### config.mk
export PLATFORM = asap7
export DESIGN_NAME = store_narrow
export DESIGN_NICKNAME = d
export VERILOG_FILES = /design/src/rtl/store_narrow_pkg.sv /design/src/rtl/store_narrow_lane_merge.sv /design/src/rtl/store_narrow.sv
export SDC_FILE = /design/constraint.sdc
export NUM_CORES = 1
export LEC_CHECK = 0
export ABC_AREA = 1
export BUFFER_PORTS_ARGS = -buffer_cell BUFx4_ASAP7_75t_R
export CELL_PAD_IN_SITES_DETAIL_PLACEMENT = 0
export CELL_PAD_IN_SITES_GLOBAL_PLACEMENT = 1
export CORE_AREA = 1 1 13.9 15.4
export CORNER = TC
export CTS_BUF_LIST = BUFx4_ASAP7_75t_R BUFx8_ASAP7_75t_R BUFx16f_ASAP7_75t_R
export CTS_CLUSTER_DIAMETER = 20
export DETAILED_ROUTE_END_ITERATION = 8
export DIE_AREA = 0 0 14.9 16.4
export PLACE_DENSITY = 0.83
export SYNTH_ARGS = -nofsm -noshare
export SYNTH_HDL_FRONTEND = slang
export SYNTH_SLANG_ARGS = --single-unit
### constraint.sdc
# times in ps, capacitances in fF
create_clock -name clk -period 690 [get_ports clk]
set_input_delay 69 -clock clk [delete_from_list [all_inputs] [get_ports clk]]
set_output_delay 69 -clock clk [all_outputs]
set_load 2 [all_outputs]
### src/rtl/store_narrow_pkg.sv
// Shared definitions for the store-path narrowing unit: store-op encodings,
// FSM state encoding, byte-lane width and the store legality rule.
package store_pkg;

    localparam int BYTE_W = 8;

    typedef enum logic [1:0] {
        SOP_SW  = 2'b00,
        SOP_SH  = 2'b01,
        SOP_SB  = 2'b10,
        SOP_ILL = 2'b11
    } sop_e;

    typedef enum logic [1:0] {
        ST_IDLE  = 2'b00,
        ST_READ  = 2'b01,
        ST_MERGE = 2'b10,
        ST_WRITE = 2'b11
    } state_e;

    // A store is legal when its size matches the alignment of the byte address.
    function automatic logic is_legal_store(input sop_e sop, input logic [1:0] addr_lo);
        logic legal;
        case (sop)
            SOP_SW:  legal = (addr_lo == 2'b00);
            SOP_SH:  legal = (addr_lo[0] == 1'b0);
            SOP_SB:  legal = 1'b1;
            default: legal = 1'b0;
        endcase
        return legal;
    endfunction

endpackage

### src/rtl/store_narrow_lane_merge.sv
// Combinational lane merge: inserts a byte or halfword of new data into an
// existing memory word at the little-endian lane chosen by the low address bits.
module lane_merge
    import store_pkg::*;
(
    input  logic [31:0] old_word,
    input  logic [31:0] new_data,
    input  sop_e        sop,
    input  logic [1:0]  addr_lo,
    output logic [31:0] merged
);

    logic [31:0] merged_s;

    // Replace only the addressed lane; every other bit keeps the old word.
    always_comb begin
        merged_s = old_word;
        case (sop)
            SOP_SW: begin
                merged_s = new_data;
            end
            SOP_SH: begin
                if (addr_lo[1]) begin
                    merged_s[31:16] = new_data[15:0];
                end else begin
                    merged_s[15:0] = new_data[15:0];
                end
            end
            SOP_SB: begin
                merged_s[{addr_lo, 3'b000} +: BYTE_W] = new_data[BYTE_W-1:0];
            end
            default: begin
                merged_s = old_word;
            end
        endcase
    end

    assign merged = merged_s;

endmodule

### src/rtl/store_narrow.sv
// Store-path narrowing unit: writes sw directly and performs sh/sb as a
// read-modify-write on a word-wide memory without byte enables.
module store_narrow
    import store_pkg::*;
#(
    parameter int ADDR_W = 10
) (
    input  logic              clk,
    input  logic              reset,
    input  logic              req_valid,
    output logic              req_ready,
    input  logic [31:0]       req_addr,
    input  logic [31:0]       req_data,
    input  logic [1:0]        Sop,
    output logic [ADDR_W-1:0] mem_addr,
    output logic              mem_rd,
    input  logic [31:0]       mem_rdata,
    output logic              mem_we,
    output logic [31:0]       mem_wdata,
    output logic              done,
    output logic              err
);

    state_e            state_r;
    sop_e              sop_r;
    logic [1:0]        addr_lo_r;
    logic [31:0]       data_r;
    logic [ADDR_W-1:0] mem_addr_r;
    logic              mem_rd_r;
    logic              mem_we_r;
    logic [31:0]       mem_wdata_r;
    logic              done_r;
    logic              err_r;

    sop_e              req_sop_s;
    logic              legal_s;
    logic [31:0]       merged_s;
    // Byte address bits above the memory's reach do not take part in the store.
    logic              unused_addr_s;

    assign req_sop_s     = sop_e'(Sop);
    assign legal_s       = is_legal_store(req_sop_s, req_addr[1:0]);
    assign unused_addr_s = ^req_addr[31:ADDR_W+2];

    // Merge works from latched request fields, so memory data is the only live input.
    lane_merge u_lane_merge (
        .old_word (mem_rdata),
        .new_data (data_r),
        .sop      (sop_r),
        .addr_lo  (addr_lo_r),
        .merged   (merged_s)
    );

    // Store sequencer with registered request fields and memory/status outputs.
    always_ff @(posedge clk or negedge reset) begin
        if (!reset) begin
            state_r     <= ST_IDLE;
            sop_r       <= SOP_SW;
            addr_lo_r   <= 2'b00;
            data_r      <= 32'h0000_0000;
            mem_addr_r  <= {ADDR_W{1'b0}};
            mem_rd_r    <= 1'b0;
            mem_we_r    <= 1'b0;
            mem_wdata_r <= 32'h0000_0000;
            done_r      <= 1'b0;
            err_r       <= 1'b0;
        end else begin
            mem_rd_r <= 1'b0;
            mem_we_r <= 1'b0;
            done_r   <= 1'b0;
            err_r    <= 1'b0;
            case (state_r)
                ST_IDLE: begin
                    if (req_valid) begin
                        sop_r      <= req_sop_s;
                        addr_lo_r  <= req_addr[1:0];
                        data_r     <= req_data;
                        mem_addr_r <= req_addr[ADDR_W+1:2];
                        if (!legal_s) begin
                            err_r   <= 1'b1;
                            state_r <= ST_IDLE;
                        end else if (req_sop_s == SOP_SW) begin
                            mem_we_r    <= 1'b1;
                            mem_wdata_r <= req_data;
                            state_r     <= ST_WRITE;
                        end else begin
                            mem_rd_r <= 1'b1;
                            state_r  <= ST_READ;
                        end
                    end else begin
                        state_r <= ST_IDLE;
                    end
                end
                ST_READ: begin
                    // Memory answers the read strobe one cycle later, in MERGE.
                    state_r <= ST_MERGE;
                end
                ST_MERGE: begin
                    mem_wdata_r <= merged_s;
                    mem_we_r    <= 1'b1;
                    state_r     <= ST_WRITE;
                end
                ST_WRITE: begin
                    done_r  <= 1'b1;
                    state_r <= ST_IDLE;
                end
                default: begin
                    state_r <= ST_IDLE;
                end
            endcase
        end
    end

    assign req_ready = (state_r == ST_IDLE);
    assign mem_addr  = mem_addr_r;
    assign mem_rd    = mem_rd_r;
    assign mem_we    = mem_we_r;
    assign mem_wdata = mem_wdata_r;
    assign done      = done_r;
    assign err       = err_r;

endmodule
## Word level (Yosys, flattened, before mapping)

Cells that the tools add are included.

- Bits in registers: 84
- Word-level logic and storage cells: 56
- Output and inout bits: 47

- Shifts and indexed selects: 2
- Equal/unequal tests: 10
- Mux-type cells: 25
- Bitwise gates (word level): 1
- Reductions and logical operators: 7
- Add/subtract/negate cells: 1

Operators by type and width:

| operator | count |
|---|---|
| 32-bit two-way mux | 3 |
| 32-bit case mux with 3 select lines | 1 |
| 32-bit case mux with 2 select lines | 1 |
| 32-bit bitwise mux | 1 |
| 16-bit two-way mux | 2 |
| 8-bit by 7-bit variable shift with 32-bit output, first input constant | 1 |
| 8-bit by 7-bit variable part select with 32-bit output | 1 |
| 1-bit two-way mux | 11 |
| 2-bit equality test, second input constant | 4 |
| 2-bit zero test | 4 |
| 2-bit case mux with 4 select lines | 1 |
| 5-bit negator with 7-bit output | 1 |
| 2-bit by 1-bit equality test with 1-bit output, second input constant | 3 |
| 2-bit two-way mux | 3 |
| 2-bit by 1-bit inequality test with 1-bit output, second input constant | 2 |
| 4-bit AND reduction | 1 |
| 1-bit case mux with 3 select lines | 1 |
| 2-bit inequality test, second input constant | 1 |
| 1-bit case mux with 2 select lines | 1 |
| 2-bit AND reduction | 1 |
| 2-bit nonzero test | 1 |
| 1-bit NOT | 1 |

## Longest topological paths before layout

Gate-level depths: netlist of run 1.

- Depth in word-level cells: 5
- Depth in mapped cells: 8
- Gate-level depth less buffers: 7

## Hierarchy

Synthesis of run 1 repeated with hierarchy kept, for this count alone.

- Cells, all modules: 731
- Area, all modules: 93.589 sq um

Modules (own cells, without submodules):

| module | area an instance (sq um) | seq. area each (sq um) | times used | cells each |
|---|---|---|---|---|
| store_narrow | 70.363 | 31.843 | 1 | 506 |
| lane_merge | 23.226 | 0.000 | 1 | 225 |

## Least setup slack after synthesis of run 1

OpenSTA, ideal clock, no wires.

- Path kind: reg2reg
- From: reg state_r[0]
- To: reg mem_wdata_r[15] (netlist: mem_wdata[15])
- Cell stages (with the launch flop): 8
- Arrival: 230.4 ps
- Data required time: 665.1 ps
- Slack: 434.7 ps
- Period minus slack after synthesis: 255.3 ps
- Library setup time: 24.9 ps
- Cell sequence: DFFASRHQNx1 -> NAND3x2 -> NOR2x1 -> AOI21x1 -> BUFx3 -> BUFx4f -> NAND2x1 -> OAI21x1

- Word-level cells in the longest chain between the ends: 3
- Elaborated cells on any way between the ends: 8
- Those cells by class: eq/ne (4); mux (1); reduce/logical (3)

RTL lines:

| item | RTL line | source |
|---|---|---|
| start, declared | store_narrow.sv:24 | `state_e state_r;` |
| start signal, assigned | store_narrow.sv:57 | `state_r <= ST_IDLE;` |
| start signal, assigned | store_narrow.sv:81 | `state_r <= ST_IDLE;` |
| start signal, assigned | store_narrow.sv:85 | `state_r <= ST_WRITE;` |
| 2-bit zero test or 2-bit equality test (tied branches) | store_narrow.sv:72 | `case (state_r)` |
| 2-bit by 1-bit inequality test with 1-bit output (no line), or another cell as far along | n/a |  |
| 4-bit AND reduction (no line) | n/a |  |
| end signal, assigned | store_narrow.sv:84 | `mem_wdata_r <= req_data;` |
| end signal, assigned | store_narrow.sv:99 | `mem_wdata_r <= merged_s;` |
| end, declared | store_narrow.sv:31 | `logic [31:0] mem_wdata_r;` |

Several ways; a longest one is shown, not always the timed one.
A chain may end at the register's enable or synchronous reset.

## Worst setup path in the final report of run 1

- From: reg state_r[1]
- To: reg mem_wdata_r[23] (netlist: mem_wdata[23])

The elaborated chain is that of the path after synthesis.

==> reports/results.tsv, run 1 <==
stage	metric	value	unit
status	status	finished, final reports clean	
global_routing	Overflow after GRT	0	
timing	Setup Total Neg Slack	0	ps
yosys	Synth area leader	DFFASRHQNx1	
power_and_ir_drop	Static Leakage	65.27	nW
floorplanning	IO Count	148	
timing	period utilisation layout	67.97	%
global_routing	vias in the first global route	5718	
detailed_routing	post-route ant nets	0	
layout	n_diodes	0	
timing	Relative slew margins	19.69	%
layout	Register Area	31.84	sq um
floorplanning	Core ar.	183.9	sq um
timing	max-slew violations	0	
floorplanning	die area	244.4	sq um
worst_setup_path	worst path required time	740	ps
clock_tree	Clock Pin Slew Worst Setup and Hold Paths	31	ps
worst_setup_path	critical path class	flop to flop	
worst_setup_path	startpoint type of the worst setup path	flop	
placed_design	gpl congestion	0.5744	
timing	Clock Skew	5.193	ps
clock_tree	worst skew pair latency	66	ps
yosys	most frequent cell after synthesis	OAI21x1	
worst_setup_path	r2r endpoint	mem_wdata[23]	
yosys	Compound-Gate Fraction of Synth Area	27.52	%
yosys	Cells after Synth	619	
yosys	Simple-Gate Fraction of Synth Area	23.34	%
worst_setup_path	CP arrival	519	ps
detailed_routing	vias	5837	
clock_tree	CTS tree	done	
timing	Worst Tran Pin Value	257.0	ps
yosys	fraction of registers with async set/reset	100.0	%
layout	Syn-to-layout area delta	22.51	%
power_and_ir_drop	PD cells	10350	mW/mm^2
detailed_routing	WL final	1814	microns
yosys	number of synthesized register bits	84	
floorplanning	die height	16.40	microns
layout	fillers	1033	
yosys	Mapped Area	80.58	sq um
layout	proportion of layout cells with a drive suffix above 1	25.80	%
worst_setup_path	reg2reg start	state_r[1]	
timing	RSZ-0062 raised after global routing	no	
yosys	main flop type after synthesis	DFFASRHQNx1	
timing	Fmax	2132	MHz
power_and_ir_drop	Peak VDD IR	2599	uV
timing	minimum clock period after layout	469.0	ps
clock_tree	worst-case clock buffer depth	2	
placed_design	PortBufs	127	
global_routing	total track usage	9.314	%
worst_setup_path	FF-to-FF path depth	6	
layout	Nets	910	
worst_setup_path	critical-path maximum fanout	42	
clock_tree	setup bufs post-CTS	0	
detailed_routing	DRC viols	0	
clock_tree	cts hold-fix bufs	0	
yosys	share of the synthesized area in the top cell type	39.52	%
min_path	min-delay worst type	primary input to async pin	
layout	Util after Layout	53.68	%
yosys	post-synthesis adder-cell area fraction	0	%
clock_tree	PostCTS Resize Cnt	0	
detailed_routing	1st-pass router iterations	3	
flow_run	max_cap viols	0	
clock_tree	# clock sinks	84	
worst_setup_path	CP endpoint kind	flop	
global_routing	first-pass GRT wire length	2900	microns
yosys	largest family of logic cells by synthesized area	compound AO/OA/AOI/OAI gates	
worst_setup_path	slowest cell delay on critical path	98	ps
yosys	synth warn	1	
worst_setup_path	CP bufs+invs	1	
global_routing	largest net degree at the start of global routing	85	
yosys	largest cells by area after synthesis	DFFASRHQNx1 40%, OAI21x1 13%, NOR2x1 8.6%	
clock_tree	H-tree lvl count	3	
detailed_routing	drt initial violations	80	
floorplanning	die width	14.90	microns
worst_setup_path	Crit-path slowest cell	NAND3x2	
detailed_routing	vias per inst	6.345	
timing	final hold vios	0	
worst_setup_path	worst-path cell chain	NAND3x2, NOR2x1, AOI21x1, BUFx3, NOR2x1, AOI21x1	
yosys	post-synthesis average cell area	0.1302	sq um
clock_tree	Clock Root Buffer	BUFx4	
floorplanning	FP Rows	53	
detailed_routing	routed len/inst	1.972	microns
clock_tree	Inserted Clock Buffers	9	
yosys	xor and xnor fraction of the mapped netlist area	0.1990	%
worst_setup_path	Crit path max-delay family	simple AND/OR/NAND/NOR gates	
floorplanning	Starting Density	43.82	%
worst_setup_path	R2R setup slack	221	ps
timing	final setup violation count	0	
yosys	register area share after synthesis	39.52	%
placed_design	DP Wirelength	1339	microns
yosys	Yosys cell types	27	
layout	Multi-input gate area	41.14	sq um
yosys	top cells by count, synth	90 x OAI21x1, 86 x INVx1, 84 x DFFASRHQNx1, 79 x NOR2x1, 68 x NAND2x1	
-- stage by stage --
step	power (mW)	cell area, sq um	cells	setup slack (ps)	hold WS [ps]
final	1.022	98.72	920	221.0	27.53
after global routing	1.066	98.72	920	199.3	22.42
after CTS	1.027	98.72	920	218.1	25.65
after detailed placement	0.9451	97.22	904	218.0	70.36
after global placement	0.9378	97.22	904	223.9	69.98
after floorplan	0.8233	84.21	702	434.7	47.84
-- worst max path at each step --
stage | startpoint | slack, ps | to | depth (start not counted)
global placement | state_r[1] | 224 | mem_wdata[20] | 6
CTS | state_r[1] | 218 | mem_wdata[23] | 6
floorplan | state_r[0] | 435 | mem_wdata[15] | 7
global route | state_r[1] | 199 | mem_wdata[18] | 6
detailed placement | state_r[1] | 218 | mem_wdata[23] | 6
finish | state_r[1] | 221 | mem_wdata[23] | 6
-- cells in the final DEF, fill, tap and decap left out, types with 13 or more instances in the layout --
cell type / n
OA21x2: 13
NOR2x1: 79
AO21x1: 54
AND2x2: 35
TIEHIx1: 84
INVx1: 86
AOI21x1: 42
BUFx4: 137
NAND2x1: 68
OAI21x1: 90
DFFASRHQNx1: 84
-- report_power, final --
group / switching, mW / internal (mW)
sequential: 0.0531 / 0.248
clock: 0.0525 / 0.0301
combinational: 0.374 / 0.265
total: 0.480 / 0.542
-- final cells by class --
type	count	share of cell area, %
multi-input cells	406	41.68
flip-flops and latches	84	32.26
repair buffers	129	13.31
inverters	95	4.386
tie cells	84	3.722
well taps	106	3.131
clock buffers	10	1.034
clock inverters	6	0.4874
-- state kept, by name, indices dropped and copies added, names as in the netlist, 2 cells and up --
| name | cells |
|---|---|
| data_r | 32 |
| mem_wdata | 32 |
| mem_addr | 10 |
| addr_lo_r | 2 |
| sop_r | 2 |
| state_r | 2 |
-- kinds of logic after synthesis --
| kind of cell | Yosys count |
|---|---|
| flip-flops | 84 |
| XOR/XNOR | 1 |
| AO/OA/AOI/OAI | 204 |
| AND/OR/NAND/NOR | 201 |
| buffers and inverters | 128 |
| other | 1 |
-- metal layers --
metal	wire length, microns	share of wire, %	global-route usage [%]	vias to the layer above
M1	-	-	-	2248
M2	724	40	21.70	3195
M3	865	48	18.32	317
M4	129	7.1	2.108	77
M5	94	5.2	3.538	0
M6	0	0	0	0
M7	0	0	0	-
Note: power is estimated with default switching activity, not from simulation.
==> run 2: changes to the inputs <==
Settings changed: CORE_AREA 1 1 13.9 15.4 to 1 1 14.2 15.7, DIE_AREA 0 0 14.9 16.4 to 0 0 15.2 16.7, PLACE_DENSITY 0.83 to 0.8.
Clock period 690 ps to 480 ps, I/O delays scaled along.
==> run 2 against run 1 <==
  * Combinational power increased by 45%
  * Flip-flop and latch count stayed put
  * Clock skew up 0.63 ps
  * Clock-buffer cell count decreased by 1
  * Cell count grew 2.1%
  * Largest power group unchanged
==> reports/results.tsv, run 2 (synthesized netlist as in run 1, its figures left out) <==
stage	metric	value	unit	change
placed_design	Inst Count DP	911		was 904
timing	Worst Tran Pin Value	240.7	ps	was 257.0 ps
layout	most frequent cells in the layout	136 x BUFx4, 90 x OAI21x1, 86 x INVx1		was 137 x BUFx4, 90 x OAI21x1, 86 x INVx1
global_routing	largest net degree at the start of global routing	85		unchanged
layout	Finished Layout Cells	939		was 920
floorplanning	IO Count	148		unchanged
clock_tree	Clock Pin Slew Worst Setup and Hold Paths	29	ps	was 31 ps
power_and_ir_drop	Static Leakage	67.12	nW	was 65.27 nW
worst_setup_path	CP endpoint kind	flop		unchanged
timing	period utilisation layout	70.34	%	was 67.97%
detailed_routing	M3 Wirelength	918	microns	was 865 microns
global_routing	vias in the first global route	5690		was 5,718
clock_tree	worst-case clock buffer depth	2		unchanged
clock_tree	Clock Root Buffer	BUFx4		unchanged
worst_setup_path	worst-path cell chain	NAND2x1, AND2x2, OA21x2, NOR2x1, OAI21x1		was NAND3x2, NOR2x1, AOI21x1, BUFx3, NOR2x1, AOI21x1
placed_design	Post-DP Area	97.77	sq um	was 97.22 sq um
layout	n_diodes	0		unchanged
timing	final setup violation count	0		unchanged
timing	Clock Skew	5.827	ps	was 5.193 ps
detailed_routing	vias per inst	6.280		was 6.345
detailed_routing	post-route ant nets	0		unchanged
floorplanning	die width	15.20	microns	was 14.90 microns
power_and_ir_drop	share of power burned in registers	29.0	%	was 29.4%
worst_setup_path	CP arrival	385	ps	was 519 ps
detailed_routing	DRC viols	0		unchanged
worst_setup_path	Crit-path slowest cell	DFFASRHQNx1		was NAND3x2
status	status	finished, final reports clean		unchanged
worst_setup_path	CP bufs+invs	0		was 1
layout	commonest non-fill, non-tap cell in the layout	BUFx4		unchanged
timing	Fmax	2962	MHz	was 2132 MHz
layout	final instance area	100.5	sq um	was 98.72 sq um
floorplanning	die area	253.8	sq um	was 244.4 sq um
power_and_ir_drop	Internal Power	781.0	uW	was 542.2 uW
detailed_routing	routed len/inst	1.986	microns	was 1.972 microns
placed_design	gpl congestion	0.5502		was 0.5744
worst_setup_path	critical path class	flop to flop		unchanged
clock_tree	setup bufs post-CTS	0		unchanged
power_and_ir_drop	Pwr Total	1.482	mW	was 1.022 mW
layout	proportion of layout cells with a drive suffix above 1	27.32	%	was 25.80%
detailed_routing	drt initial violations	77		was 80
power_and_ir_drop	clock share of power	8.6	%	was 8.1%
detailed_routing	1st-pass router iterations	4		was 3
detailed_routing	vias	5897		was 5,837
clock_tree	# clock sinks	84		unchanged
worst_setup_path	worst path required time	527	ps	was 740 ps
placed_design	PortBufs	127		unchanged
power_and_ir_drop	Peak VDD IR	4053	uV	was 2599 uV
power_and_ir_drop	PD cells	14750	mW/mm^2	was 10,350 mW/mm^2
timing	Setup Total Neg Slack	0	ps	unchanged
worst_setup_path	startpoint type of the worst setup path	flop		unchanged
clock_tree	CTS tree	done		unchanged
clock_tree	PostCTS Resize Cnt	0		unchanged
placed_design	DP Wirelength	1375	microns	was 1339 microns
clock_tree	worst skew pair latency	68	ps	was 66 ps
detailed_routing	WL final	1865	microns	was 1814 microns
worst_setup_path	reg2reg start	sop_r[1]		was state_r[1]
layout	Nets	927		was 910
timing	max-slew violations	0		unchanged
power_and_ir_drop	Comb power frac	62.3	%	was 62.5%
worst_setup_path	Crit path max-delay family	simple AND/OR/NAND/NOR gates		unchanged
worst_setup_path	critical-path maximum fanout	14		was 42
floorplanning	Core ar.	191.3	sq um	was 183.9 sq um
layout	Syn-to-layout area delta	24.71	%	was 22.51%
global_routing	total track usage	9.090	%	was 9.314%
worst_setup_path	crit path from	sop_r[1]		was state_r[1]
min_path	min-delay worst type	primary input to flop		was primary input to async pin
timing	final hold vios	0		unchanged
floorplanning	FP Rows	54		was 53
power_and_ir_drop	switching part of the total	47.31	%	was 46.95%
detailed_routing	M4 wire length	153	microns	was 129 microns
clock_tree	cts hold-fix bufs	0		unchanged
clock_tree	H-tree lvl count	3		unchanged
detailed_routing	M2 WL	732	microns	was 724 microns
floorplanning	die height	16.70	microns	was 16.40 microns
global_routing	first-pass GRT wire length	2944	microns	was 2900 microns
timing	RSZ-0062 raised after global routing	no		unchanged
clock_tree	Inserted Clock Buffers	9		unchanged
layout	Multi-input gate area	41.14	sq um	unchanged
floorplanning	Starting Density	42.12	%	was 43.82%
global_routing	Overflow after GRT	0		unchanged
flow_run	max_cap viols	0		unchanged
layout	fillers	1051		was 1,033
layout	Register Area	31.84	sq um	unchanged
min_path	worst hold path startpoint	req_addr[11]		
power_and_ir_drop	Sw Pwr	701.3	uW	was 480.0 uW
timing	minimum clock period after layout	337.6	ps	was 469.0 ps
timing	Relative slew margins	24.78	%	was 19.69%
worst_setup_path	slowest cell delay on critical path	110	ps	was 98 ps
## run 2: changes by cell type in the layout (fill, tap and decap cells not counted), sizes merged
cell     change
CKINVDC      +1
BUF         +16
## run 2: metrics by stage
stage	hold slack [ps]	util, %	worst slack [ps]
2_1_floorplan	26.84	-	224.7
5_1_grt	1.168	52.53	129.3
3_5_place_dp	70.80	51.11	143.2
4_1_cts	0.9230	52.07	143.6
6_report	5.440	52.53	142.4
3_3_place_gp	70.01	51.11	146.4
## run 2: worst paths after layout
path	end	slack, ps	cells past startpoint
max	mem_wdata[19]	142	5
min	mem_addr[9]	5	2
max reg2reg	mem_wdata[19]	142	5
min reg2reg	mem_wdata[23]	69	2
max in group asynchronous	data_r[15]	406	1
min in group asynchronous	mem_wdata[20]	12	1
## run 2: final cells by class
cell class,count,area share (%)
flip-flops and latches,84,31.68
clock inverters,7,0.9285
tie cells,84,3.656
repair buffers,146,14.43
clock buffers,9,0.9140
inverters,95,4.309
well taps,108,3.134
multi-input cells,406,40.94
## run 2: power by group through the flow
stage                     registers [mW]  clock network [mW]  logic, mW
final                              0.430               0.128      0.924
after global placement             0.436                   0      0.915
after floorplan                    0.414                   0      0.770
after CTS                          0.431               0.131      0.928
after detailed placement           0.438                   0      0.924
after global routing               0.437               0.137      0.973
## run 2: layer usage
metal	share of wire, %	up-vias	GRT usage [%]
M3	49	322	17.90
M1	-	2282	-
M2	39	3216	21.40
M4	8.2	77	2.710
M5	3.3	0	2.552
M7	0	-	0
M6	0	0	0
==> run 3: changes to the inputs <==
Clock period 480 ps to 330 ps, I/O delays scaled along.
==> run 3 against run 2 <==
  * Core utilization increased by 1.3 points
  * Critical path depth rose by 1
  * Worst hold slack got worse by 5.2 ps
  * First-iteration DRC count increased by 66%
  * Total power is 46% higher
  * Maximum frequency increased by 14%
  * Sequential share of layout area shrank 0.76 points
==> reports/results.tsv, run 3 (synthesized netlist as in run 1, its figures left out) <==
stage	metric	value	unit	change
detailed_routing	vias per inst	6.241		was 6.280
timing	max-slew violations	0		unchanged
worst_setup_path	CP arrival	345	ps	was 385 ps
worst_setup_path	Crit-path slowest cell	DFFASRHQNx1		unchanged
clock_tree	Inserted Clock Buffers	9		unchanged
timing	final hold vios	0		unchanged
power_and_ir_drop	clock share of power	8.2	%	was 8.6%
floorplanning	die area	253.8	sq um	unchanged
timing	period utilisation layout	89.91	%	was 70.34%
clock_tree	worst-case clock buffer depth	2		unchanged
clock_tree	Clock Pin Slew Worst Setup and Hold Paths	27	ps	was 29 ps
worst_setup_path	CP bufs+invs	1		was 0
floorplanning	die height	16.70	microns	unchanged
global_routing	vias in the first global route	6059		was 5,690
worst_setup_path	worst-path cell chain	BUFx3, NOR2x2, OAI21x1, OAI21x1, NOR2x1, OAI21x1		was NAND2x1, AND2x2, OA21x2, NOR2x1, OAI21x1
clock_tree	H-tree lvl count	3		unchanged
worst_setup_path	R2R setup slack	33	ps	was 142 ps
placed_design	Inst Count DP	918		was 911
worst_setup_path	slowest cell delay on critical path	97	ps	was 110 ps
global_routing	Overflow after GRT	0		unchanged
detailed_routing	DRC viols	0		unchanged
power_and_ir_drop	switching part of the total	47.01	%	was 47.31%
timing	RSZ-0062 raised after global routing	no		unchanged
layout	most frequent cells in the layout	136 x BUFx4, 90 x OAI21x1, 86 x INVx1		unchanged
floorplanning	FP Rows	54		unchanged
global_routing	first-pass GRT wire length	2982	microns	was 2944 microns
timing	final setup violation count	0		unchanged
worst_setup_path	critical path class	flop to flop		unchanged
timing	minimum clock period after layout	296.7	ps	was 337.6 ps
layout	proportion of layout cells with a drive suffix above 1	30.25	%	was 27.32%
detailed_routing	vias	6079		was 5,897
clock_tree	worst skew pair latency	67	ps	was 68 ps
floorplanning	Core ar.	191.3	sq um	unchanged
worst_setup_path	r2r endpoint	mem_wdata[1]		was mem_wdata[19]
floorplanning	Starting Density	42.12	%	unchanged
detailed_routing	routed len/inst	1.910	microns	was 1.986 microns
worst_setup_path	FF-to-FF path depth	6		was 5
global_routing	largest net degree at the start of global routing	85		unchanged
clock_tree	CTS tree	done		unchanged
power_and_ir_drop	PD cells	21020	mW/mm^2	was 14,750 mW/mm^2
clock_tree	Clock Root Buffer	BUFx4		unchanged
min_path	min-delay worst type	primary input to async pin		was primary input to flop
timing	Setup Total Neg Slack	0	ps	unchanged
power_and_ir_drop	Comb power frac	62.9	%	was 62.3%
detailed_routing	M4 wire length	155	microns	was 153 microns
detailed_routing	M2 WL	726	microns	was 732 microns
worst_setup_path	startpoint type of the worst setup path	flop		unchanged
placed_design	DP Wirelength	1392	microns	was 1375 microns
worst_setup_path	worst path required time	379	ps	was 527 ps
floorplanning	die width	15.20	microns	unchanged
detailed_routing	WL final	1860	microns	was 1865 microns
floorplanning	IO Count	148		unchanged
timing	Hold Worst Slack	0.2896	ps	was 5.440 ps
power_and_ir_drop	Peak VDD IR	5659	uV	was 4053 uV
status	status	finished, final reports clean		unchanged
layout	fillers	1086		was 1,051
layout	Nets	962		was 927
layout	n_diodes	0		unchanged
clock_tree	# clock sinks	84		unchanged
placed_design	gpl congestion	0.5562		was 0.5502
power_and_ir_drop	Static Leakage	70.11	nW	was 67.12 nW
detailed_routing	post-route ant nets	0		unchanged
detailed_routing	drt initial violations	128		was 77
detailed_routing	1st-pass router iterations	4		unchanged
flow_run	max_cap viols	0		unchanged
layout	Finished Layout Cells	974		was 939
worst_setup_path	Crit path max-delay family	flip-flops		was simple AND/OR/NAND/NOR gates
power_and_ir_drop	Pwr Total	2.165	mW	was 1.482 mW
detailed_routing	M3 Wirelength	913	microns	was 918 microns
timing	Fmax	3370	MHz	was 2962 MHz
worst_setup_path	CP endpoint kind	flop		unchanged
worst_setup_path	reg2reg start	sop_r[1]		unchanged
timing	Clock Skew	4.463	ps	was 5.827 ps
worst_setup_path	Most common cell on crit path	OAI21x1		
power_and_ir_drop	share of power burned in registers	28.9	%	was 29.0%
layout	Syn-to-layout area delta	27.77	%	was 24.71%
timing	Worst Tran Pin Value	226.3	ps	was 240.7 ps
clock_tree	PostCTS Resize Cnt	0		unchanged
power_and_ir_drop	Internal Power	1.147	mW	was 781.0 uW
layout	commonest non-fill, non-tap cell in the layout	BUFx4		unchanged
clock_tree	setup bufs post-CTS	0		unchanged
global_routing	total track usage	9.191	%	was 9.090%
timing	Relative slew margins	29.29	%	was 24.78%
worst_setup_path	critical-path maximum fanout	17		was 14
placed_design	PortBufs	127		unchanged
power_and_ir_drop	Sw Pwr	1.018	mW	was 701.3 uW
-- run 3: power groups by stage --
stage          combinational (mW)  sequential, mW  clock [mW]
5_1_grt                      1.44           0.634       0.189
3_3_place_gp                 1.35           0.632           0
6_report                     1.36           0.625       0.177
4_1_cts                      1.37           0.625       0.179
3_5_place_dp                 1.36           0.635           0
2_1_floorplan                1.12           0.602           0
-- run 3: routing by layer --
metal	GRT usage, %	part of all wire [%]	vias to the layer above
M4	2.632	8.3	81
M6	0	0	0
M3	18.56	49	340
M2	21.21	39	3306
M7	0	0	-
M1	-	-	2352
M5	2.552	3.5	0
-- run 3: how the worst max path moves through the flow --
stage	start	end	slack, ps	cells past startpoint
after detailed placement	sop_r[1]	mem_wdata[1]	39	6
after global placement	sop_r[1]	mem_wdata[14]	44	6
final	sop_r[1]	mem_wdata[1]	33	6
after global routing	sop_r[1]	mem_wdata[1]	24	6
after floorplan	state_r[0]	mem_wdata[15]	75	7
after CTS	sop_r[1]	mem_wdata[1]	37	6
-- run 3: timing repair --
action                                  in CTS  in global routing
hold endpoints to repair                    67                  0
endpoints found under the setup margin       0                  0
hold buffers                                40                  0
-- run 3: through the flow --
| stage | utilization, % | setup WS, ps | cell area [sq um] |
|---|---|---|---|
| 3_5_place_dp | 51.49 | 38.60 | 98.50 |
| 3_3_place_gp | 51.49 | 43.83 | 98.50 |
| 4_1_cts | 53.82 | 37.49 | 103.0 |
| 5_1_grt | 53.82 | 23.85 | 103.0 |
| 6_report | 53.82 | 33.29 | 103.0 |
| 2_1_floorplan | - | 74.69 | 84.21 |
-- run 3: area by class of cell --
cell class                 instances  area, sq um  area share, %
sequential                        84        31.84          30.93
inverter                          95        4.330          4.206
tie                               84        3.674          3.568
tap                              108        3.149          3.059
clock buffer                       9       0.9185         0.8921
multi-input combinational        406        41.14          39.96
timing repair buffer             181        17.28          16.78
clock inverter                     7       0.6269         0.6089
